==> src/rtl/uart_pkg.sv <==
// Shared UART definitions: default framing constants, FSM state codes and
// a small width helper used by the receiver and the future transmitter.
package uart_pkg;

  localparam int UART_DATA_BITS     = 8;
  localparam int UART_OVERSAMPLE    = 16;
  localparam int UART_CLKS_PER_TICK = 27;

  typedef logic [1:0] uart_state_t;

  localparam logic [1:0] ST_IDLE  = 2'd0;
  localparam logic [1:0] ST_START = 2'd1;
  localparam logic [1:0] ST_DATA  = 2'd2;
  localparam logic [1:0] ST_STOP  = 2'd3;

  // Counter width for a range of n values; never narrower than one bit so a
  // degenerate range of 1 still yields a legal vector.
  function automatic int clog2_min1(input int n);
    return (n > 1) ? $clog2(n) : 1;
  endfunction

endpackage

==> src/rtl/uart_baud_tick.sv <==
// Oversample tick generator: one-clk pulse every CLKS_PER_TICK clocks.
// A clear realigns the phase so the first tick lands a full tick period
// after the clear.
module uart_baud_tick
  import uart_pkg::*;
#(
  parameter int CLKS_PER_TICK = UART_CLKS_PER_TICK
) (
  input  logic clk,
  input  logic reset,
  input  logic clear,
  output logic tick
);

  localparam int            CW   = clog2_min1(CLKS_PER_TICK);
  localparam logic [CW-1:0] LAST = CW'(CLKS_PER_TICK - 1);

  logic [CW-1:0] cnt;

  // Free-running divider counter, wrapping at LAST, restarted by clear.
  always_ff @(posedge clk) begin
    if (reset || clear) begin
      cnt <= '0;
    end else if (cnt == LAST) begin
      cnt <= '0;
    end else begin
      cnt <= cnt + CW'(1);
    end
  end

  assign tick = (cnt == LAST) && !clear;

endmodule

==> src/rtl/uart_rx.sv <==
// UART receiver: synchronises the serial line, detects the start edge,
// samples each bit at its centre using an oversample tick and presents the
// assembled word with a one-clk valid or frame-error strobe.
module uart_rx
  import uart_pkg::*;
#(
  parameter int DATA_BITS     = UART_DATA_BITS,
  parameter int OVERSAMPLE    = UART_OVERSAMPLE,
  parameter int CLKS_PER_TICK = UART_CLKS_PER_TICK
) (
  input  logic                 clk,
  input  logic                 reset,
  input  logic                 rx,
  output logic [DATA_BITS-1:0] data_out,
  output logic                 data_valid,
  output logic                 frame_error,
  output logic                 busy
);

  localparam int            TW     = clog2_min1(OVERSAMPLE);
  localparam int            BW     = clog2_min1(DATA_BITS);
  localparam logic [TW-1:0] T_HALF = TW'(OVERSAMPLE / 2 - 1);
  localparam logic [TW-1:0] T_LAST = TW'(OVERSAMPLE - 1);
  localparam logic [BW-1:0] B_LAST = BW'(DATA_BITS - 1);

  logic                 rx_sync_p0;
  logic                 rx_sync_p1;
  logic                 rx_prev_p2;
  logic                 rx_s;
  logic                 start_edge;
  logic                 tick;
  logic                 tick_clear;
  uart_state_t          state;
  logic [TW-1:0]        tcnt;
  logic [BW-1:0]        bcnt;
  logic [DATA_BITS-1:0] shreg;
  logic                 bit_centre;

  // Two-flop synchroniser plus previous-sample flop for edge detection.
  // All three idle high so reset never manufactures a falling edge.
  always_ff @(posedge clk) begin
    if (reset) begin
      rx_sync_p0 <= 1'b1;
      rx_sync_p1 <= 1'b1;
      rx_prev_p2 <= 1'b1;
    end else begin
      // stage p0 -> p1: metastability settling
      rx_sync_p0 <= rx;
      rx_sync_p1 <= rx_sync_p0;
      // stage p1 -> p2: history for falling-edge detect
      rx_prev_p2 <= rx_sync_p1;
    end
  end

  assign rx_s       = rx_sync_p1;
  assign start_edge = rx_prev_p2 && !rx_s;
  assign tick_clear = (state == ST_IDLE) && start_edge;
  assign bit_centre = tick && (tcnt == T_LAST);

  uart_baud_tick #(
    .CLKS_PER_TICK (CLKS_PER_TICK)
  ) u_tick (
    .clk   (clk),
    .reset (reset),
    .clear (tick_clear),
    .tick  (tick)
  );

  // Receive FSM: start-bit qualification, data bit counting, stop check and
  // the output strobes.
  always_ff @(posedge clk) begin
    if (reset) begin
      state       <= ST_IDLE;
      busy        <= 1'b0;
      data_valid  <= 1'b0;
      frame_error <= 1'b0;
      data_out    <= '0;
      tcnt        <= '0;
      bcnt        <= '0;
    end else begin
      data_valid  <= 1'b0;
      frame_error <= 1'b0;
      case (state)
        ST_IDLE: begin
          if (start_edge) begin
            state <= ST_START;
            busy  <= 1'b1;
            tcnt  <= '0;
          end
        end
        ST_START: begin
          if (tick) begin
            if (tcnt == T_HALF) begin
              // Middle of the start bit: a high line means a glitch.
              if (rx_s) begin
                state <= ST_IDLE;
                busy  <= 1'b0;
              end else begin
                state <= ST_DATA;
                tcnt  <= '0;
                bcnt  <= '0;
              end
            end else begin
              tcnt <= tcnt + TW'(1);
            end
          end
        end
        ST_DATA: begin
          if (bit_centre) begin
            tcnt <= '0;
            if (bcnt == B_LAST) begin
              state <= ST_STOP;
            end else begin
              bcnt <= bcnt + BW'(1);
            end
          end else if (tick) begin
            tcnt <= tcnt + TW'(1);
          end
        end
        ST_STOP: begin
          if (bit_centre) begin
            if (rx_s) begin
              data_out   <= shreg;
              data_valid <= 1'b1;
            end else begin
              frame_error <= 1'b1;
            end
            state <= ST_IDLE;
            busy  <= 1'b0;
            tcnt  <= '0;
          end else if (tick) begin
            tcnt <= tcnt + TW'(1);
          end
        end
        default: begin
          state <= ST_IDLE;
          busy  <= 1'b0;
        end
      endcase
    end
  end

  // Data shift register, LSB first: each centre sample enters at the MSB.
  always_ff @(posedge clk) begin
    if ((state == ST_DATA) && bit_centre) begin
      shreg <= {rx_s, shreg[DATA_BITS-1:1]};
    end
  end

endmodule

==> config.mk <==
export PLATFORM = ihp-sg13g2
export DESIGN_NAME = uart_rx
export DESIGN_NICKNAME = d
export VERILOG_FILES = /design/src/rtl/uart_pkg.sv /design/src/rtl/uart_baud_tick.sv /design/src/rtl/uart_rx.sv
export SDC_FILE = /design/constraint.sdc
export NUM_CORES = 1
export LEC_CHECK = 0
export BUFFER_PORTS_ARGS = -buffer_cell sg13g2_buf_2
export CELL_PAD_IN_SITES_DETAIL_PLACEMENT = 1
export CELL_PAD_IN_SITES_GLOBAL_PLACEMENT = 1
export CORE_UTILIZATION = 51
export DETAILED_ROUTE_END_ITERATION = 12
export PLACE_DENSITY = 0.9
export REMOVE_ABC_BUFFERS = 1
export SYNTH_ARGS = -nofsm -noshare
export SYNTH_HDL_FRONTEND = slang
export SYNTH_HIERARCHICAL = 1
export SYNTH_SLANG_ARGS = --single-unit
==> constraint.sdc <==
create_clock -name clk -period 3.9 [get_ports clk]
set_input_delay 0.195 -clock clk [delete_from_list [all_inputs] [get_ports clk]]
set_output_delay 0.195 -clock clk [all_outputs]
set_load 0.01 [all_outputs]
; Word-level counts from Yosys, hierarchy flattened
; Cells that the tools add are included.
[totals]
regBits = 36
output_inout_bits = 11
[op_classes]
n_bitwise = 2
add_sub_neg = 3
eq_ne = 18
n_reduce_logical = 19
n_mux = 29
[ops]
columns = cell, n
row1 = $mux W4, 6
row2 = $ne A2 B2 Y1 const B, 9
row3 = $reduce_and A6 Y1, 3
row4 = $mux W3, 5
row5 = $mux W2, 7
row6 = $pmux W4 S3, 1
row7 = $pmux W2 S4, 1
row8 = $mux W1, 7
row9 = $pmux W3 S2, 1
row10 = $add A5 B1 Y5 const B, 1
row11 = $eq A5 B5 Y1 const B, 1
row12 = $logic_and A1 B1 Y1, 5
row13 = $add A4 B1 Y4 const B, 1
row14 = $eq A2 B2 Y1 const B, 2
row15 = $eq A4 B3 Y1 const B, 1
row16 = $eq A4 B4 Y1 const B, 1
row17 = $reduce_and A4 Y1, 1
row18 = $reduce_or A2 Y1, 2
row19 = $add A3 B1 Y3 const B, 1
row20 = $eq A3 B3 Y1 const B, 1
row21 = $ne A3 B1 Y1 const B, 1
row22 = $ne A3 B3 Y1 const B, 1
row23 = $pmux W1 S3, 1
row24 = $reduce_and A3 Y1, 1
row25 = 8 further kinds, 10

; Logic depth before layout (Yosys ltp)
; Gate-level depths: netlist of the first run.
[logic_depth]
ltp_word = 8
ltp_mapped = 9

; Hierarchy
; Netlist of the first run, hierarchy kept.
[modules_own_cells]
columns = module, cells_per_inst, area_per_inst_um2, seq_area_each_um2, n_inst
row1 = uart_rx, 149, 2670.8, 1518.7, 1
row2 = uart_baud_tick, 32, 504.4, 244.9, 1

; Worst setup path before layout of the first run
; OpenSTA, ideal clock, no wires.
[synth_timing]
kind = register to register
startpoint = register rx_sync_p1, in the netlist rx_s
endpoint = register shreg[0]
path_stages_with_launch = 9
synth_period_minus_slack_ns = 1.392
arrival_time_ns = 1.269
setup_ns = 0.123
setup_slack_ns = 2.508
t_required_ns = 3.777
path_buffers = 2
cell_sequence = dfrbpq_1 > buf_1 > nor2_1 > and2_1 > nor3_2 > and4_2 > and3_2 > buf_8 > mux2_2
[synth_between]
elab_chain_cells = 7
[synth_rtl]
columns = item, line
row1 = from (decl), uart_rx.sv:27  ; logic rx_sync_p1;
row2 = from (signal assigned), uart_rx.sv:49  ; rx_sync_p1 <= rx_sync_p0;
row3 = $logic_not A1 Y1, uart_rx.sv:56  ; assign start_edge = rx_prev_p2 && !rx_s;
row4 = $logic_and A1 B1 Y1, uart_rx.sv:56
row5 = $logic_and A1 B1 Y1, uart_rx.sv:57  ; assign tick_clear = (state == ST_IDLE) && start_edge;
row6 = net tick_clear, uart_rx.sv:32  ; logic tick_clear;
row7 = $logic_not A1 Y1, uart_baud_tick.sv:31  ; assign tick = (cnt == LAST) && !clear;
row8 = $logic_and A1 B1 Y1, uart_baud_tick.sv:31
row9 = net tick, uart_rx.sv:31  ; logic tick;
row10 = $logic_and A1 B1 Y1, uart_rx.sv:58  ; assign bit_centre = tick && (tcnt == T_LAST);
row11 = $logic_and A1 B1 Y1, uart_rx.sv:145  ; if ((state == ST_DATA) && bit_centre) begin
row12 = to (signal assigned), uart_rx.sv:146  ; shreg <= {rx_s, shreg[DATA_BITS-1:1]};
row13 = to (decl), uart_rx.sv:36  ; logic [DATA_BITS-1:0] shreg;
; The timed path passes the listed nets, and every way through them passes these cells.
; A chain may end at the register's enable or synchronous reset.

; Worst setup path in the final report of the first run
[layout_timing]
startpoint = register u_tick.cnt[4]
endpoint = register shreg[6]
[layout_between]
elab_chain_cells = 4
[layout_rtl]
columns = item, line
row1 = from (decl), uart_baud_tick.sv:18  ; logic [CW-1:0] cnt;
row2 = from (signal assigned), uart_baud_tick.sv:27  ; cnt <= cnt + CW'(1);
row3 = $eq A5 B5 Y1, uart_baud_tick.sv:31
row4 = $logic_and A1 B1 Y1, uart_baud_tick.sv:31
row5 = net tick, uart_rx.sv:31
row6 = $logic_and A1 B1 Y1, uart_rx.sv:58
row7 = $logic_and A1 B1 Y1, uart_rx.sv:145
; The timed path passes the listed nets, and every way through them passes these cells.

==> results of run 1 <==
## power by group through the flow
stage | clock [uW] | sequential [uW] | combinational, uW
after global routing | 192 | 504 | 22.8
after global placement | 0 | 509 | 18.0
after CTS | 178 | 504 | 19.0
final | 173 | 504 | 19.6
after floorplan | 0 | 509 | 11.7
after detailed placement | 0 | 510 | 18.9
## cell usage after synthesis (all sizes together)
master / instances
dfrbpq: 36
nand2: 27
a21oi: 20
o21ai: 13
inv: 10
nor2: 9
buf: 8
mux2: 8
or2: 7
and2: 6
nand2b: 6
nor3: 5
nand3: 4
a21o: 3
and4: 3
nand4: 3
a221oi: 2
and3: 2
nor2b: 2
nor4: 2
tiehi: 2
a22oi: 1
or3: 1
xnor2: 1
## path summary, 6_finish.rpt
check | cells after the start | from | end
min | 2 | reset | data_valid
max reg2reg | 7 | u_tick/cnt[4] | shreg[6]
min reg2reg | 1 | rx_sync_p0 | rx_s
max | 7 | u_tick/cnt[4] | shreg[6]
## cell families after synthesis
| logic type | synth area share |
|---|---|
| AOI/OAI and AO/OA | 0.119 |
| xor gates and xnor gates | 0.00457 |
| buffers and inverters | 0.0469 |
| DFF | 0.555 |
| muxes | 0.0486 |
| other | 0.00457 |
| and+or+nand+nor | 0.221 |
## layout make-up
cell class              instances  area (um^2)  area share
tie cells                      36          261      0.0715
repair buffers                 21          176      0.0481
multi-input cells             125         1250       0.341
clock inverters                 4         21.8     0.00596
flip-flops and latches         36         1760       0.482
clock buffers                   9          131      0.0357
inverters                      10         54.4      0.0149
## routing by layer
metal	up-vias	wire, um	track usage
Metal5	-	0	0
Metal4	0	107	0
Metal3	26	2100	0.0854
Metal2	602	3140	0.174
Metal1	725	-	-
## through the flow
stage               setup WS, ns  instances  total power (uW)   util
floorplan                   2.55        207               521      -
global placement            2.35        228               527  0.592
detailed placement          2.28        228               529  0.592
CTS                         2.26        241               700  0.618
global route                2.12        241               719  0.618
finish                      2.26        241               696  0.618
## registers in the layout (all words and copies together), names as in the netlist
signal,cells
tcnt,4
data_valid,1
data_out,8
busy,1
state,2
u_tick/cnt,5
shreg,8
frame_error,1
bcnt,3
rx_s,1
rx_sync_p0,1
rx_prev_p2,1
==> results.cfg, run 1 <==
[outcome]
status = finished clean

[sta]
slew_headroom = 0.893
fmaxAchievable_mhz = 608
timing.hold.ws_ns = 0.131
period_needed_ns = 1.64
finClkSkew_ns = 0.00487
maxSlewViolCount = 0
rsz_0062_raised_after_global_routing = false
hold_viol = 0
actual_slew_at_the_worst_max_slew_pin_ns = 0.268
timing.final.setup_violations = 0
drv_fanout = 0
final.setup.tns_ns = 0
final.period_utilization = 0.421

[yosys]
netlist.area_leader.share = 0.555
yosys.area.top_type = dfrbpq_1
syn-cell-area_mm2 = 0.00318
postSynthCellCount = 181
synth_area_per_cell_um2 = 17.5
seq_area_frac_synth = 0.555
area_contributors_post_synth = dfrbpq_1 (56%), nand2_1 (6.2%), a21oi_1 (5.7%), o21ai_1 (3.7%), mux2_2 (3.1%)
ys_types = 33
yosys_warnings = 4
synth-seq-cells = 36

[cts]
cts_tree = done
clock_sinks = 36
clock-root-buffer = buf_4
cts.repair.resized = 0
clock_latency_ns = 0.22
cts.htree.levels = 3
clk_pin_slew_worst_paths_ns = 0.04
clock_tree.buffer_depth = 2
cts-hold-fix-buffers = 0
cts_setup_buffers = 0
number_of_cts_inserted_buffers = 9

[critical_path]
critical_path_arrival_ns = 1.75
crit_path_cell_trace = nor2b_2, nand3_1, nor3_2, and4_2, and3_2, buf_1, mux2_2
cp-end-kind = flop
critPathMaxStageDelay_ns = 0.26
worst_path_max_delay_cell = and4_2
timing.critical_path.buf_inv = 1
critical_path_required_ns = 4.00
regToRegSetupSlack_ns = 2.26
start_kind = flop
crit_path_max_fanout = 8
worst-setup-path-type = reg2reg
crit_family = simple AND/OR/NAND/NOR gates

[layout]
final_net_count = 242
fillCellCount = 397
area_growth_syn_to_layout_pct = 15.1
most-common-layout-cells = dfrbpq_1 (36), tiehi (36), nand2_1 (27)
proportion_of_layout_cells_with_a_drive_suffix_above_1 = 0.141
final_cell_area_mm2 = 0.00366
num_antenna_cells = 0

[floorplanning]
io_pins = 14
placement_rows = 20
die_area_mm2 = 0.0130
initial_core_util = 0.537
die_y_extent_um = 114
die_width_um = 114
number_of_tap_cells_inserted = 0
core_region_area_mm2 = 0.00591

[detailed_routing]
dr_total_vias = 1353
drtAntennaViolNets = 0
detail_route.wirelength_mm = 5.35
dr.pass1.iters = 4
detailedRoute.firstIterationViolations = 94
viasPerCell = 5.61
avgRoutedWirePerCell_um = 22.2
drt_drc_violations_left = 0

[pwr]
p_clk_frac = 0.248
powerDensity_mw_per_mm2 = 190
seq_power_share = 0.724
switchingPower_uw = 102
p_int_uw = 594
leakage_uw = 0.129
ir_worst_vdd_mv = 1.10
power_frac_comb = 0.028
power_switching_share = 0.147

[global_route]
grt_use_total = 0.0621
global_route_wire_length_before_repair_mm = 8.70
grt_overflow_total = 0
antenna_found_initial = 0
largest_net_degree_at_the_start_of_global_routing = 9
grt_pass1_vias = 1384

[placed_design]
dpl.hpwl_mm = 4.19
globalplace.congestion = 0.469
placement.io_buffers = 13
place_area_mm2 = 0.00350

[min_path]
hold_path_class = in2reg

[job]
max-cap-violations = 0
(Power assumes the default switching activity.)
==> run 2, diff against run 1 <==
- ABC_AREA: unset -> 1
- CORE_UTILIZATION: 51 -> 47
- PLACE_DENSITY: 0.9 -> 0.86
- clock period: 3.9 -> 1.6 ns (I/O delays scaled with it)
==> run 2 against run 1 <==
Clock power is 140% higher. Flip-flop and latch count stayed put. Sequential power grew to 2.5 times the previous value. First-iteration DRC count is 50% lower. Setup slack worse by 2.1 ns. Clock-buffer cell count stayed put. Largest power group unchanged.
==> results.cfg, run 2 <==
[outcome]
status = finished clean

[detailed_routing]
metal4_length_um = 141
route.metal3.wl_mm = 2.06
detailedRoute.firstIterationViolations = 47
highest_layer = Metal4
drt-metal2-wl_mm = 2.68
viasPerCell = 5.08
drt_drc_violations_left = 0
drtAntennaViolNets = 0
avgRoutedWirePerCell_um = 18.2
dr.pass1.iters = 6
dr_total_vias = 1361
detail_route.wirelength_mm = 4.88

[sta]
final.setup.tns_ns = 0
rsz_0062_raised_after_global_routing = false
period_needed_ns = 1.43
finClkSkew_ns = 0.00560
final.period_utilization = 0.896
slew_headroom = 0.926
drv_fanout = 0
timing.final.setup_violations = 0
maxSlewViolCount = 0
postLayoutSetupSlackWorst_ns = 0.167
fmaxAchievable_mhz = 698
hold_viol = 0
actual_slew_at_the_worst_max_slew_pin_ns = 0.185

[global_route]
antenna_found_initial = 0
largest_net_degree_at_the_start_of_global_routing = 9
grt_overflow_total = 0
global_route_wire_length_before_repair_mm = 8.63
grt_pass1_vias = 1506
grt_use_total = 0.0569

[cts]
cts-hold-fix-buffers = 0
clock_tree.buffer_depth = 2
clock_sinks = 36
clock_latency_ns = 0.22
number_of_cts_inserted_buffers = 9
cts.repair.resized = 0
cts_tree = done
cts_setup_buffers = 0
cts.htree.levels = 3
clk_pin_slew_worst_paths_ns = 0.04
clock-root-buffer = buf_4

[layout]
fillCellCount = 468
most-common-layout-cells = nand2_1 (36), dfrbpq_1 (36), tiehi (36)
final_net_count = 269
proportion_of_layout_cells_with_a_drive_suffix_above_1 = 0.142
reg_top3 = data_out: 8 flops, shreg: 8 flops, u_tick/cnt: 5 flops
final_cell_area_mm2 = 0.00368
area_growth_syn_to_layout_pct = 16.7
num_antenna_cells = 0

[floorplanning]
number_of_tap_cells_inserted = 0
die_width_um = 117
io_pins = 14
core_region_area_mm2 = 0.00648
initial_core_util = 0.487
die_y_extent_um = 117
placement_rows = 21
die_area_mm2 = 0.0137

[pwr]
ir_worst_vdd_mv = 2.90
leakage_uw = 0.157
powerDensity_mw_per_mm2 = 515
total_power_uw = 1900

[yosys]
synth_area_per_cell_um2 = 15.5
syn-cell-area_mm2 = 0.00316
seq_area_frac_synth = 0.559
postSynthCellCount = 204
ys_dominant_reg_cell = dfrbpq_1
synth.cells.most_frequent = dfrbpq_1 (36), nand2_1 (36), nor2_1 (27)
area_contributors_post_synth = dfrbpq_1 (56%), nand2_1 (8.3%), nor2_1 (6.2%), a21oi_1 (5.5%), o21ai_1 (5.5%)
synth-seq-cells = 36
yosys_warnings = 4
netlist.area_leader.share = 0.559
ys_types = 21
yosys.area.top_type = dfrbpq_1

[critical_path]
critical_path_arrival_ns = 1.52
crit_path_max_fanout = 6
cp-end-kind = flop
start_kind = flop
crit_path_cell_trace = inv_1, nand2_2, nor2_1, nand2b_2, nor2_2, nand2_1, nor2_2, nand2b_2, nor2_2, buf_1, o21ai_1, a21oi_1
critical_path_required_ns = 1.69
worst_path_max_delay_cell = dfrbpq_1
cpMostUsedCell = nor2_2
critPathMaxStageDelay_ns = 0.20
timing.critical_path.buf_inv = 2
crit_family = simple AND/OR/NAND/NOR gates
worst-setup-path-type = reg2reg

[placed_design]
globalplace.congestion = 0.455
placement.io_buffers = 13
dpl.hpwl_mm = 3.92
place_area_mm2 = 0.00353
place_worst_setup_slack_ns = 0.109

[min_path]
hold_path_class = in2reg

[job]
max-cap-violations = 0
[run 2: path summary, 6_finish.rpt]
path | startpoint | end | slack, ns | cells after the start
max | u_tick/cnt[0] | data_out[6] | 0.17 | 12
min | rx | rx_sync_p0 | 0.03 | 2
max reg2reg | u_tick/cnt[0] | data_out[6] | 0.17 | 12
min reg2reg | rx_sync_p0 | rx_s | 0.29 | 1
[run 2: cell type report]
type,instances,area (um^2),share of cell area
tie cells,36,261,0.0710
inverters,24,131,0.0355
clock buffers,9,131,0.0355
clock inverters,4,21.8,0.00591
repair buffers,21,176,0.0478
multi-input cells,138,1200,0.325
flip-flops and latches,36,1760,0.479
[run 2: logic make-up after synthesis]
logic type	count (synthesis)	synth area share
compound gates	40	0.118
buf+inv	28	0.0581
flops	36	0.559
simple gates	96	0.251
xor+xnor	2	0.00920
other cells	2	0.00460
[run 2: report_power, final]
part	switching (uW)	internal (uW)
Combinational	145	72.3
Clock	206	213
Sequential	13.7	1250
[run 2: worst register-to-register path, stage delays in order (launching register included)]
cell and delay [ns]:
dfrbpq_1 0.20, inv_1 0.05, nand2_2 0.06, nor2_1 0.08
nand2b_2 0.07, nor2_2 0.10, nand2_1 0.09, nor2_2 0.08
nand2b_2 0.10, nor2_2 0.13, buf_1 0.17, o21ai_1 0.09
a21oi_1 0.09
[run 2: per-layer routing]
layer	global-route usage	up-vias
Metal3	0.0860	20
Metal2	0.150	579
Metal5	0	-
Metal1	-	762
Metal4	0	0
[run 2: through the flow]
step                      std cells  hold WS, ns   util
after floorplan                 234        0.133      -
after global routing            268       0.0112  0.568
after global placement          255        0.241  0.544
after CTS                       268      0.00971  0.568
after detailed placement        255        0.245  0.544
final                           268       0.0251  0.568
==> run 3, diff against run 2 <==
- CORE_MARGIN: unset -> 22
- CORE_UTILIZATION: 47 -> 46
- PLACE_DENSITY: 0.86 -> 0.85
- SYNTH_HIERARCHICAL: 1 -> unset
==> run 3 against run 2 <==
Non-clock buffer count decreased by 3. Clock-buffer cell count unchanged. Final area decreased by 0.49%. Sequential power about the same. Largest power group unchanged. Highest routed layer unchanged.
==> results.cfg, run 3 <==
[yosys]
synth_comb_area_leader = simple AND/OR/NAND/NOR gates
yosys.area.top_type = dfrbpq_1
netlist.area_leader.share = 0.564
synth-seq-cells = 36
seq_area_frac_synth = 0.564
ys_types = 20
ys_dominant_reg_cell = dfrbpq_1
area_contributors_post_synth = dfrbpq_1 (56%), nand2_1 (6.7%), nor2_1 (6.7%), o21ai_1 (6.1%), a21oi_1 (4.9%)
syn-cell-area_mm2 = 0.00312
synth.cells.most_frequent = dfrbpq_1 (36), nand2_1 (29), nor2_1 (29)
post_synth_mux_area_share = 0
postSynthCellCount = 203
yosys_warnings = 1
synth-compound-area-share = 0.118
synth_area_per_cell_um2 = 15.4
synth_xor_xnor_area_share = 0
post_synthesis_simple_gate_area_fraction = 0.253
most_repeated_cell_in_the_gate_level_netlist_after_synthesis = dfrbpq_1

[min_path]
min_from = reset
hold_path_class = in2reg
hold_path_end = tcnt[3]
min_delay_path_depth = 2

[critical_path]
ff2ff_path_depth = 7
crit_path_cell_trace = nor2_1, nand2_2, nand3_1, nor2_2, buf_1, nand2_1, o21ai_1
critPathMaxStageDelay_ns = 0.23
cp-end-kind = flop
rr_endpoint = shreg[3]
crit_path_max_fanout = 8
critical_path_required_ns = 1.69
regToRegStartpoint = state[1]
regToRegSetupSlack_ns = 0.33
worst-setup-path-type = reg2reg
start_kind = flop
worst_path_max_delay_cell = dfrbpq_1
critical_path_arrival_ns = 1.36

[global_route]
grt_pass1_vias = 1494
global_route_wire_length_before_repair_mm = 8.40
grt_overflow_total = 0
antenna_found_initial = 0
largest_net_degree_at_the_start_of_global_routing = 9
grt_use_total = 0.0483

[floorplanning]
die_y_extent_um = 126
initial_core_util = 0.480
placement_rows = 21
io_pins = 14
die_width_um = 126
die_area_mm2 = 0.0160
number_of_tap_cells_inserted = 0
core_region_area_mm2 = 0.00652

[sta]
final.period_utilization = 0.792
final.setup.tns_ns = 0
fmaxAchievable_mhz = 789
drv_fanout = 0
timing.final.setup_violations = 0
period_needed_ns = 1.27
slew_headroom = 0.864
postLayoutSetupSlackWorst_ns = 0.333
rsz_0062_raised_after_global_routing = false
hold_viol = 0
maxSlewViolCount = 0
finClkSkew_ns = 0.00553
actual_slew_at_the_worst_max_slew_pin_ns = 0.340

[detailed_routing]
detailedRoute.firstIterationViolations = 46
detail_route.wirelength_mm = 4.89
dr_total_vias = 1346
avgRoutedWirePerCell_um = 18.3
drtAntennaViolNets = 0
dr.pass1.iters = 3
drt_drc_violations_left = 0
viasPerCell = 5.04

[cts]
cts_tree = done
clock-root-buffer = buf_4
number_of_cts_inserted_buffers = 9
clock_sinks = 36
clock_latency_ns = 0.22
clock_tree.buffer_depth = 2
clk_pin_slew_worst_paths_ns = 0.04
cts.htree.levels = 3
cts.repair.resized = 0

[outcome]
status = finished clean

[pwr]
seq_power_share = 0.651
ir_worst_vdd_mv = 4.13
switchingPower_uw = 408
powerDensity_mw_per_mm2 = 538
p_int_uw = 1560
power_switching_share = 0.207
power_frac_comb = 0.133
p_clk_frac = 0.216
leakage_uw = 0.161

[placed_design]
place_worst_setup_slack_ns = 0.347
dpl.hpwl_mm = 3.85
placement.io_buffers = 13
globalplace.congestion = 0.474

[job]
max-cap-violations = 0

[layout]
postLayoutCoreUtil = 0.562
reg_top3 = data_out: 8 flops, shreg: 8 flops, u_tick.cnt: 5 flops
final_net_count = 268
proportion_of_layout_cells_with_a_drive_suffix_above_1 = 0.139
most-common-layout-cells = dfrbpq_1 (36), tiehi (36), inv_1 (30)
area_growth_syn_to_layout_pct = 17.2
num_antenna_cells = 0
## run 3: changes by cell type after synthesis, moves of 2 or more
cell      before  now
inv_1         24   26
nor3_2         0    2
nand2b_2       2    0
nand3_1        5    9
nor2_1        27   29
nand2_1       36   29
a21oi_1       19   17
inv_2          0    3
o21ai_1       19   21
## run 3: cell families after synthesis
| logic type | Yosys count |
|---|---|
| AND/OR/NAND/NOR | 95 |
| buffers and inverters | 31 |
| flip-flops | 36 |
| AO/OA/AOI/OAI | 40 |
| other | 1 |
## run 3: repair_timing
item,4_1_cts,5_1_grt
setup buffers,0,0
hold buffers,0,1
endpoints found under the hold margin,0,1
setup endpoints to repair,0,0
## run 3: worst max path at each step
stage,startpoint,end,slack (ns),cells after the start
finish,state[1],shreg[3],0.33,7
global placement,state[0],shreg[2],0.43,7
global route,u_tick.cnt[1],shreg[3],0.22,8
detailed placement,state[1],shreg[3],0.35,7
floorplan,tcnt[0],bcnt[0],0.50,6
CTS,state[1],shreg[3],0.33,7
## run 3: area by class of cell
| cell class | count | area [um^2] |
|---|---|---|
| repair buffers | 18 | 163 |
| multi-input cells | 135 | 1160 |
| clock inverters | 4 | 21.8 |
| fillers | 468 | 2850 |
| inverters | 29 | 163 |
| flip-flops and latches | 36 | 1760 |
| clock buffers | 9 | 131 |
| tie cells | 36 | 261 |
## run 3: through the flow
| step | cell area [um^2] | hold slack (ns) | std cells | power [uW] |
|---|---|---|---|---|
| after floorplan | 3350 | 0.133 | 236 | 1500 |
| after global placement | 3490 | 0.242 | 253 | 1560 |
| after detailed placement | 3490 | 0.245 | 253 | 1560 |
| after CTS | 3650 | 0.00908 | 266 | 1980 |
| after global routing | 3660 | 0.0110 | 267 | 2060 |
| final | 3660 | 0.0303 | 267 | 1970 |
## run 3: per-layer routing
metal | share of wire | GRT usage | vias up | wire (um)
Metal2 | 0.55 | 0.122 | 572 | 2700
Metal5 | 0 | 0 | - | 0
Metal1 | - | - | 766 | -
Metal4 | 0.0092 | 0 | 0 | 45
Metal3 | 0.44 | 0.0770 | 8 | 2150
## run 3: worst max-delay path: cells and delay by family, from the launching register on
kind | cells | cell delay (ns)
AO/OA/AOI/OAI | 1 | 0.06
buffers and inverters | 1 | 0.21
flip-flops | 1 | 0.23
AND/OR/NAND/NOR | 5 | 0.64
## run 3: power groups by stage
| stage | logic, uW | clock network, uW | registers (uW) |
|---|---|---|---|
| finish | 262 | 425 | 1280 |
| global route | 300 | 473 | 1290 |
| detailed placement | 258 | 0 | 1300 |
| global placement | 260 | 0 | 1300 |
| floorplan | 206 | 0 | 1290 |
| CTS | 259 | 436 | 1280 |
